<file path="src/rtl/serial_sum_collector.sv">
// ============================================================================
//  Module      : serial_sum_collector
//  Description : Reassembles an LSB-first serial sum stream plus the final
//                carry into a WIDTH+1-bit parallel result with valid/ready.
//                Optional self-check against latched operands is enabled by
//                defining SERIAL_SUM_CHECK_EN.
//  Revision    : 1.0 - initial release
// ============================================================================
`default_nettype none

module serial_sum_collector #(
    parameter int WIDTH = 8
) (
    input  logic             clk,
    input  logic             rst,
    input  logic             start,
    input  logic             sum_bit,
    input  logic             bit_valid,
    input  logic             carry_in,
    input  logic [WIDTH-1:0] check_a,
    input  logic [WIDTH-1:0] check_b,
    output logic [WIDTH:0]   result,
    output logic             result_valid,
    input  logic             result_ready,
    output logic             busy,
    output logic             overrun,
    output logic             mismatch
);

    localparam int                 c_cnt_w    = $clog2(WIDTH + 1);
    localparam logic [c_cnt_w-1:0] c_last_idx = c_cnt_w'(WIDTH - 1);
    localparam logic [c_cnt_w-1:0] c_cnt_one  = c_cnt_w'(1);

    typedef enum logic [1:0] {
        ST_IDLE    = 2'd0,
        ST_COLLECT = 2'd1,
        ST_CARRY   = 2'd2,
        ST_HOLD    = 2'd3
    } state_t;

    state_t             r_state;
    logic [c_cnt_w-1:0] r_cnt;
    logic [WIDTH-1:0]   r_shreg;
    logic [WIDTH:0]     r_result;
    logic               r_result_valid;
    logic               r_busy;
    logic               r_overrun;

    // HOLD only releases to a new start when the pending result is taken.
    logic w_start_accept;
    assign w_start_accept = start && ((r_state != ST_HOLD) || result_ready);

    always_ff @(posedge clk or posedge rst) begin
        if (rst) begin
            r_state        <= ST_IDLE;
            r_cnt          <= '0;
            r_shreg        <= '0;
            r_result       <= '0;
            r_result_valid <= 1'b0;
            r_busy         <= 1'b0;
            r_overrun      <= 1'b0;
        end else if (w_start_accept) begin
            r_state        <= ST_COLLECT;
            r_cnt          <= '0;
            r_shreg        <= '0;
            r_result_valid <= 1'b0;
            r_busy         <= 1'b1;
            r_overrun      <= 1'b0;
        end else begin
            if (bit_valid && (r_state != ST_COLLECT)) begin
                r_overrun <= 1'b1;
            end
            case (r_state)
                ST_COLLECT: begin
                    if (bit_valid) begin
                        r_shreg <= {sum_bit, r_shreg[WIDTH-1:1]};
                        r_cnt   <= r_cnt + c_cnt_one;
                        if (r_cnt == c_last_idx) begin
                            r_state <= ST_CARRY;
                        end
                    end
                end
                ST_CARRY: begin
                    r_result       <= {carry_in, r_shreg};
                    r_result_valid <= 1'b1;
                    r_busy         <= 1'b0;
                    r_state        <= ST_HOLD;
                end
                ST_HOLD: begin
                    if (result_ready) begin
                        r_result_valid <= 1'b0;
                        r_state        <= ST_IDLE;
                    end
                end
                default: ;
            endcase
        end
    end

    assign result       = r_result;
    assign result_valid = r_result_valid;
    assign busy         = r_busy;
    assign overrun      = r_overrun;

`ifdef SERIAL_SUM_CHECK_EN
    logic [WIDTH-1:0] r_check_a;
    logic [WIDTH-1:0] r_check_b;
    logic             r_mismatch;
    logic [WIDTH:0]   w_check_sum;
    logic             w_capture;

    assign w_check_sum = {1'b0, r_check_a} + {1'b0, r_check_b};
    assign w_capture   = (r_state == ST_CARRY) && !start;

    always_ff @(posedge clk or posedge rst) begin
        if (rst) begin
            r_check_a  <= '0;
            r_check_b  <= '0;
            r_mismatch <= 1'b0;
        end else if (w_start_accept) begin
            r_check_a  <= check_a;
            r_check_b  <= check_b;
            r_mismatch <= 1'b0;
        end else if (w_capture) begin
            r_mismatch <= ({carry_in, r_shreg} != w_check_sum);
        end
    end

    assign mismatch = r_mismatch;
`else
    logic w_unused_check;
    assign w_unused_check = ^{check_a, check_b};
    assign mismatch       = 1'b0;
`endif

endmodule

`default_nettype wire

</file>
<file path="config.mk">
export PLATFORM = asap7
export DESIGN_NAME = serial_sum_collector
export DESIGN_NICKNAME = d
export VERILOG_FILES = /design/src/rtl/serial_sum_collector.sv
export SDC_FILE = /design/constraint.sdc
export NUM_CORES = 1
export LEC_CHECK = 0
export ABC_CLOCK_PERIOD_IN_PS = 470
export BUFFER_PORTS_ARGS = -buffer_cell BUFx2_ASAP7_75t_R
export CORE_MARGIN = 1
export CORE_UTILIZATION = 25
export CORNER = BC
export DETAILED_ROUTE_END_ITERATION = 7
export SYNTH_ARGS = -nofsm -noshare
export SYNTH_HDL_FRONTEND = slang
export SYNTH_SLANG_ARGS = --single-unit
</file>
<file path="constraint.sdc">
# times in ps, capacitances in fF
create_clock -name clk -period 470 [get_ports clk]
set_input_delay 23.5 -clock clk [delete_from_list [all_inputs] [get_ports clk]]
set_output_delay 23.5 -clock clk [all_outputs]
set_load 1 [all_outputs]
</file>
==> metrics, run 1 <==
register bit total from synthesis=26; post-CTS setup buffers=0; Worst EP required=494 ps; total track usage=between 3 and 4%; most frequent cell after synthesis=INVx1; CTS buffer count=3; CP Buf/Inv Count=1; RePlAce Congestion=approximately 0.5; Die Height=about 11 µm; post-synthesis cell count=about 130; M4 wire length=around 21 µm; CP max FO=17; Primary FF master, synth=DFFASRHQNx1; drt via density=4.94; final worst slack=about 250 ps; Worst-Margin Slew=~160 ps; core box area=71.9 µm²; die width=around 11 µm; CP Capture Type=flip-flop; area of the multi-input gates=roughly 6.4 µm²; Crit Path Class=flip-flop to flip-flop; asr flop ratio synth=100%; sequential cell area fraction in the yosys report=53.0%; synthesized area per cell=0.146 µm²; total congestion overflow=0; Total Neg Setup Slack=0 ps; CP delay by family, top=simple AND/OR/NAND/NOR gates; max_slew headroom=between 50% and 60%; post-route insts no fill=between 200 and 250; CTS resizes=0; RSZ-0062 raised after global routing=no; Fmax=about 4600 MHz; global-route wire length before repair=between 400 and 500 µm; clock buffer depth=2; detailed-route via count=1127; CTS tree=built; Starting DRT DRC Count=29; NumNets Final=approximately 190; Tmin final=217 ps; largest net degree at the start of global routing=27; share of cells above drive strength 1=a little under a third; H-tree levels=1; pre-CTS setup slack=258 ps; WL M2=between 100 and 150 µm; Yosys cell types=27; Die ar.=between 100 and 150 µm²; root buffer cell=BUFx2; Final Max Slew Viols=0; ANT cells=0; routed length on M3=135 µm; Storage cell area=~9.9 µm²; Initial DRT Pass Iterations=3; clk sinks=26; HPWL Detailed=~210 µm; Yosys top cell by area=DFFASRHQNx1; outcome=complete, no violations; final worst-path cycle share=between 40% and 50%; Initial Utilization=25.9%; Slowest cell on crit path=DFFASRHQNx1; IO Port Bufs=18; dpl cells=between 200 and 250; most instantiated cells after synthesis=28 x INVx1, 26 x DFFASRHQNx1, 17 x NAND2x1; max incr delay on CP=about 70 ps; vias in the first global route=1113; DRC viols=0; Arrival @ worst endpoint=241 ps; P&R area growth vs syn=18.4%; later-pin clock latency in the skew report=36 ps; Hold Crit Class=input port to flip-flop; final WL=~280 µm; endpoints failing setup=0; Startpoint Class=flip-flop; power density over cell area=roughly 4700 nW/µm²; warnings from Yosys=1; post-synthesis cell area=18.6 µm²; I/O Pins=36; CTS Hold Bufs=0; leakage=10.3 nW; Final ANT Viol Nets=0; top cells by area, synth=DFFASRHQNx1 53%, NAND2x1 8.0%, INVx1 6.6%; Hold Vio Cnt, Final=0; Rows=31; Synth top area share=53.0%; Worst Skew=about 2.6 ps; clk slew on worst S/H paths=a little under 30 ps; VDD IR-drop max=~0.00095 V; fillers=~330; max-cap violation count=0; drt wl/cell=~1.2 µm; CP Cell Sequence=INVx1 > AND3x1 > XNOR2x2 > AND2x2
[state kept, by name, summed over array words and instances (netlist names)]
signal and cells:
result_valid 1, r_cnt 4, r_state 2, overrun 1, r_shreg 8, result 9, busy 1
[layout make-up]
type	count	share of cell area, %
Tie cell	27	5.36
Multi-Input combinational cell	63	28.9
Sequential cell	26	44.7
Tap cell	62	8.21
Timing Repair Buffer	18	5.96
Clock buffer	3	0.993
Inverter	29	5.89
[routing by layer]
| metal | GRT usage, % | up-vias | part of all wire, % |
|---|---|---|---|
| M3 | 6.58 | 42 | 49 |
| M7 | 0 | - | 0 |
| M6 | 0 | 0 | 0 |
| M2 | 7.38 | 625 | 40 |
| M4 | 1.38 | 12 | 7.6 |
| M1 | - | 448 | - |
| M5 | 1.09 | 0 | 2.9 |
[final timing paths]
kind | from | endpoint | slack (ps) | cells after the start
setup / recovery | r_state[0] | r_cnt[0] | 253 | 4
hold reg to reg | busy | busy | 39 | 1
max in group asynchronous | rst | r_cnt[0] | 423 | 2
min in group asynchronous | rst | result[4] | 23 | 2
setup reg to reg | r_state[0] | r_cnt[0] | 253 | 4
hold / removal | start | r_state[0] | 5 | 2
[kinds of logic (layout without fill, tap and decap cells)]
logic type                Yosys count  count (layout)  share of synthesized area (%)
buffers and inverters              36              50                           12.4
xor gates and xnor gates            2               2                           1.72
AOI/OAI and AO/OA                  27              27                           15.4
DFF                                26              26                           53.0
and+or+nand+nor                    34              34                           17.1
other                               2              27                          0.470
[cells in the final DEF (no fill, tap or decap)]
cell / count
AND2x2: 2
AND3x1: 3
AND3x2: 2
AND5x1: 1
AO21x1: 4
BUFx2: 21
DFFASRHQNx1: 26
INVx1: 28
INVx3: 1
NAND2x1: 17
NAND2x2: 1
NOR2x1: 1
OA211x2: 8
OA21x2: 12
OAI21x1: 3
OR2x2: 1
OR3x1: 1
OR3x2: 1
OR4x1: 3
OR5x1: 1
TIEHIx1: 26
TIELOx1: 1
XNOR2x2: 1
XOR2x2: 1
[metrics by stage]
step / utilization, % / hold slack, ps / cell area (µm²) / total power, mW
after floorplan: - / 24.8 / 19.7 / 0.0717
after global placement: 30.4 / 38.4 / 21.8 / 0.0725
after detailed placement: 30.4 / 38.7 / 21.8 / 0.0726
after CTS: 30.7 / 4.04 / 22.0 / 0.105
after global routing: 30.7 / 3.31 / 22.0 / 0.108
final: 30.7 / 5.36 / 22.0 / 0.103
[where the power goes]
part           internal (mW)  switching (mW)
logic                0.00609         0.00846
clock network        0.00881          0.0234
registers             0.0536         0.00267
Power figures use the tool's default switching activity.
==> run 2, diff against run 1 <==
Settings changed: ABC_AREA from default to 1, ABC_CLOCK_PERIOD_IN_PS 470 to 210.
Clock period 470 ps to 210 ps, I/O delays scaled along.
==> metrics, run 2 <==
outcome=complete, no violations; Reg-to-Reg Start=r_state[1]; final worst-path cycle share=82.3% (+36 points); pre-CTS setup slack=42.1 ps (-216 ps); final hold slack=2.49 ps (-2.87 ps); Register-to-Register Path Depth=4 (unchanged); Starting DRT DRC Count=35 (+21%); max-cap violation count=0 (unchanged); Critical R2R Capture=r_cnt[0]; post-CTS setup buffers=0 (unchanged); share of cells above drive strength 1=21.9% (-8.9 points); ANT cells=0 (unchanged); Worst Hold Depth=3 (+1); P&R area growth vs syn=20.8%; Worst-Margin Slew=164 ps (+7.74 ps); clk slew on worst S/H paths=31 ps (+2 ps); CTS resizes=0 (unchanged); CTS tree=built; Die Height=11.0 µm (+3.2%); Hold Vio Cnt, Final=0 (unchanged); leakage=9.69 nW (-6.0%); total track usage=3.52% (+0.15 points); later-pin clock latency in the skew report=37 ps (about the same); asr flop ratio synth=100% (unchanged); total congestion overflow=0 (unchanged); hold endpoint=overrun; Storage cell area=9.86 µm² (unchanged); NumNets Final=208 (+8.9%); Yosys top cell by area=DFFASRHQNx1; Rows=32 (+3.2%); Yosys cell types=25 (-7.4%); final WL=324 µm (+17%); Primary FF master, synth=DFFASRHQNx1; Arrival @ worst endpoint=198 ps (-43 ps); RSZ-0062 raised after global routing=no; CP max FO=7 (-10); drt wl/cell=1.31 µm (+7.6%); drt via density=5.02 (+1.6%); DRC viols=0 (unchanged); root buffer cell=BUFx2; Worst Skew=3.18 ps (+0.602 ps); HP Start=bit_valid; H-tree levels=1 (unchanged); IO Port Bufs=18 (unchanged); sequential cell area fraction in the yosys report=49.0% (-4.0 points); clk sinks=26 (unchanged); RePlAce Congestion=0.505 (+3.2%); top cells by area, synth=DFFASRHQNx1 49%, NOR2x1 8.3%, AOI211x1 7.0%; Worst EP required=235 ps (-259 ps); Die ar.=120 µm² (+6.6%); largest net degree at the start of global routing=27 (unchanged); fillers=374 (+13%); most instantiated cells after synthesis=26 x DFFASRHQNx1, 25 x INVx1, 19 x NOR2x1; Clk pwr share=10.7% (-21 points); Hold Crit Class=input port to flip-flop; Combinational Power Share=45.3% (+31 points); Final Max Slew Viols=0 (unchanged); Initial DRT Pass Iterations=2 (-1); clock buffer depth=2 (unchanged); max_slew headroom=48.8% (-2.4 points); endpoints failing setup=0 (unchanged); most frequent cells in the layout=26 x DFFASRHQNx1, 26 x TIEHIx1, 25 x INVx1, 25 x BUFx2, 19 x NOR2x1; die width=11.0 µm (+3.2%); warnings from Yosys=1 (unchanged); power density over cell area=28300 nW/µm² (+500%); HPWL Detailed=243 µm (+18%); sequential share of power=44.1% (-11 points); max reg flops=9 (unchanged); final worst slack=37.2 ps (-216 ps); most frequent cell after synthesis=DFFASRHQNx1; Synth top area share=49.0% (-4.0 points); CP Capture Type=flip-flop; I/O Pins=36 (unchanged); Total Neg Setup Slack=0 ps (unchanged); flop-to-flop setup slack=37 ps (-216 ps); switching power=284 µW (+720%); Critical Path Source=r_state[1]; Startpoint Class=flip-flop; switching fraction of total power=41.3% (+7.9 points); vias in the first global route=1179 (+5.9%); post-synthesis cell count=136 (+7.1%); Crit Path Class=flip-flop to flip-flop; Final ANT Viol Nets=0 (unchanged); Initial Utilization=26.1% (+0.25 points); area of the multi-input gates=7.99 µm² (+26%); Tmin final=173 ps (-43.9 ps); post-synthesis cell area=20.1 µm² (+8.1%); global-route wire length before repair=555 µm (+14%); Power Internal=404 µW (+490%); detailed-route via count=1241 (+10%); CTS buffer count=3 (unchanged); Fmax=5790 MHz (+25%); register bit total from synthesis=26 (unchanged); synthesized area per cell=0.148 µm² (+0.99%); VDD IR-drop max=0.00489 V (+420%); core box area=77.0 µm² (+7.1%)
run 2: cell count changes after synthesis, moves of 3 or more:
cell,change
OA21x2,-9
INVx1,-3
AND3x1,+5
AOI211x1,+8
AO21x1,+8
AOI21x1,+5
NAND2x1,-8
BUFx6f,-4
OR4x1,-3
NOR2x1,+18
OA211x2,-8
run 2: cell type report:
class / instances / share of cell area, %
flip-flops and latches: 26 / 40.6
multi-input cells: 75 / 32.9
well taps: 64 / 7.68
repair buffers: 24 / 7.56
inverters: 28 / 5.58
tie cells: 27 / 4.86
clock buffers: 3 / 0.900
run 2: what timing repair did:
action	4_1_cts	5_1_grt
hold buffers	4	0
endpoints found under the setup margin	0	0
hold endpoints to repair	3	0
run 2: worst max-delay path by stage:
| stage | endpoint | cells past startpoint |
|---|---|---|
| final | r_cnt[0] | 4 |
| after global routing | r_cnt[3] | 6 |
| after CTS | r_cnt[0] | 4 |
| after detailed placement | r_cnt[3] | 6 |
| after global placement | r_cnt[3] | 6 |
| after floorplan | r_state[0] | 5 |
run 2: kinds of logic (layout without fill, tap and decap cells):
| logic type | Yosys count | after routing | share of synthesized area (%) |
|---|---|---|---|
| AND/OR/NAND/NOR | 44 | 44 | 21.4 |
| AO/OA/AOI/OAI | 31 | 31 | 18.3 |
| buffers and inverters | 33 | 55 | 10.9 |
| flip-flops | 26 | 26 | 49.0 |
| other | 2 | 27 | 0.435 |
run 2: power groups by stage:
| stage | Sequential [mW] | Clock (mW) | Combinational [mW] |
|---|---|---|---|
| 2_1_floorplan | 0.304 | 0 | 0.268 |
| 5_1_grt | 0.308 | 0.0795 | 0.332 |
| 6_report | 0.303 | 0.0734 | 0.311 |
| 3_5_place_dp | 0.309 | 0 | 0.313 |
| 3_3_place_gp | 0.308 | 0 | 0.312 |
| 4_1_cts | 0.304 | 0.0754 | 0.316 |
run 2: through the flow:
step           utilization (%)  cells  power, mW  instance area (µm²)
6_report                  31.6    247      0.688                 24.3
5_1_grt                   31.6    247      0.719                 24.3
4_1_cts                   31.6    247      0.695                 24.3
3_5_place_dp              30.9    240      0.622                 23.8
3_3_place_gp              30.9    240      0.621                 23.8
2_1_floorplan                -    161      0.572                 21.2
run 2: per-layer routing:
metal	wire [µm]	up-vias	global-route usage (%)
M1	-	491	-
M2	145	695	8.23
M3	146	43	6.75
M4	24	12	1.55
M5	7	0	0.617
M6	0	0	0
M7	0	-	0
run 2: worst max-delay path: stages (launching register included):
cell	delay [ps]
DFFASRHQNx1	69
NOR2x1	20
AOI21x1	24
INVx1	25
AND3x1	21
==> run 3, diff against run 2 <==
Settings changed: ABC_AREA 1 to 0, ABC_CLOCK_PERIOD_IN_PS 210 to 140.
Clock period 210 ps to 140 ps, I/O delays scaled along.
==> metrics, run 3 (synthesis gave the netlist of run 1 again) <==
outcome=finished with violations; failing checks=negative setup slack; clock buffer depth=2 (unchanged); core box area=71.9 µm² (-6.6%); Initial DRT Pass Iterations=3 (+1); Worst-Margin Slew=58.6 ps (-105 ps); Worst Hold Depth=4 (+1); pre-CTS setup slack=-11.4 ps (-53.5 ps); Rows=31 (-3.1%); Starting DRT DRC Count=7 (-80%); endpoints failing setup=25 (+25); max reg flops=9 (unchanged); DRC viols=0 (unchanged); Worst EP required=167 ps (-68 ps); max-cap violation count=0 (unchanged); Slowest cell on crit path=DFFASRHQNx1; max incr delay on CP=48 ps (-21 ps); final WL=327 µm (+0.93%); detailed-route via count=1266 (+2.0%); ANT cells=0 (unchanged); Register-to-Register Path Depth=4 (unchanged); Arrival @ worst endpoint=182 ps (-16 ps); CP max FO=2 (-5); HP Start=start; Reg-to-Reg Start=r_cnt[0]; drt via density=4.89 (-2.7%); Critical R2R Capture=r_cnt[3]; vias in the first global route=1211 (+2.7%); global-route wire length before repair=533 µm (-4.0%); RePlAce Congestion=0.495 (-2.0%); leakage=14.1 nW (+46%); RSZ-0062 raised after global routing=yes; CTS tree=built; most frequent cells in the layout=28 x INVx1, 28 x BUFx2, 26 x DFFASRHQNx1, 26 x TIEHIx1; Worst Skew=2.97 ps (-0.210 ps); share of cells above drive strength 1=43.7% (+22 points); flop-to-flop setup slack=-15 ps (-52 ps); later-pin clock latency in the skew report=38 ps (about the same); total congestion overflow=0 (unchanged); Die Height=10.6 µm (-3.1%); drt wl/cell=1.26 µm (-3.8%); power density over cell area=14800 nW/µm² (-48%); NumNets Final=221 (+6.3%); Crit Path Class=flip-flop to flip-flop; Startpoint Class=flip-flop; hold endpoint=result_valid; Total Neg Setup Slack=-243 ps (-243 ps); CTS buffer count=3 (unchanged); Initial Utilization=25.9% (-0.25 points); Hold Crit Class=input port to flip-flop; final worst slack=-15.1 ps (-52.3 ps); max_slew headroom=81.7% (+33 points); clk sinks=26 (unchanged); Fmax=6450 MHz (+11%); VDD IR-drop max=0.00538 V (+9.9%); clk slew on worst S/H paths=34 ps (+4 ps); P&R area growth vs syn=36.8%; total track usage=3.70% (+0.18 points); largest net degree at the start of global routing=27 (unchanged); root buffer cell=BUFx2; H-tree levels=1 (unchanged); Tmin final=155 ps (-17.7 ps); die width=10.6 µm (-3.1%); Final Max Slew Viols=0 (unchanged); I/O Pins=36 (unchanged); CP Capture Type=flip-flop; CP Cell Sequence=OR2x2 > OR5x1 > XOR2x2 > AND2x2; Final ANT Viol Nets=0 (unchanged); final worst-path cycle share=111% (+29 points); Hold Vio Cnt, Final=0 (unchanged); Die ar.=113 µm² (-6.2%); IO Port Bufs=18 (unchanged); HPWL Detailed=218 µm (-10%)
==> run 3: cell count changes in the layout (fill, tap and decap cells not counted), moves of 5 or more <==
cell and change:
NOR2x1 -19, BUFx3 +16, OA21x2 +9, AO21x1 -8, AOI211x1 -8, NAND2x1 +8, OA211x2 +8, AND3x1 -7
AOI21x1 -5
==> run 3: timing repair <==
action | 4_1_cts | 5_1_grt
cloned | 3 | 0
pin swaps | 7 | 8
hold endpoints to repair | 33 | 0
hold buffers | 7 | 0
setup endpoints to repair | 26 | 26
gates resized for setup | 9 | 5
setup buffers | 3 | 0
==> run 3: cell type report <==
type / instances / area (µm²)
clock inverter: 1 / 0.0729
clock buffer: 3 / 0.219
multi-input combinational: 64 / 6.87
inverter: 29 / 1.30
fill: 345 / 46.4
timing repair buffer: 47 / 4.16
tie: 27 / 1.18
sequential: 26 / 9.86
tap: 62 / 1.81
==> run 3: power by group <==
group,internal [mW],total (mW),switching (mW)
Clock,0.0339,0.124,0.0903
Combinational,0.0307,0.0656,0.0349
Sequential,0.180,0.188,0.00751
==> run 3: worst max path at each step <==
| stage | startpoint | endpoint | cells after the start |
|---|---|---|---|
| 6_report | r_cnt[0] | r_cnt[3] | 4 |
| 5_1_grt | r_cnt[0] | r_cnt[3] | 4 |
| 3_5_place_dp | r_cnt[0] | r_cnt[3] | 4 |
| 4_1_cts | r_state[0] | r_cnt[3] | 4 |
| 2_1_floorplan | r_cnt[0] | r_cnt[3] | 4 |
| 3_3_place_gp | r_state[0] | r_cnt[1] | 4 |
==> run 3: layer usage <==
layer / wire (µm) / global-route usage, %
M7: 0 / 0
M6: 0 / 0
M5: 5 / 0.415
M4: 31 / 1.92
M3: 160 / 7.56
M2: 129 / 8.03
==> run 3: through the flow <==
stage               area [µm²]  power (mW)  hold WS, ps  utilization, %  std cells
global route              25.5       0.392         4.81            35.4        259
finish                    25.5       0.377         5.69            35.4        259
floorplan                 19.9       0.241         8.31               -        152
detailed placement        23.4       0.250         31.2            32.6        242
CTS                       25.1       0.379         4.68            35.0        259
global placement          23.4       0.250         30.9            32.6        242
==> run 3: worst max-delay path: cells and delay by family, from the launching register on <==
kind,cells,cell delay [ps]
XOR/XNOR,1,26
flip-flops,1,48
AND/OR/NAND/NOR,3,70
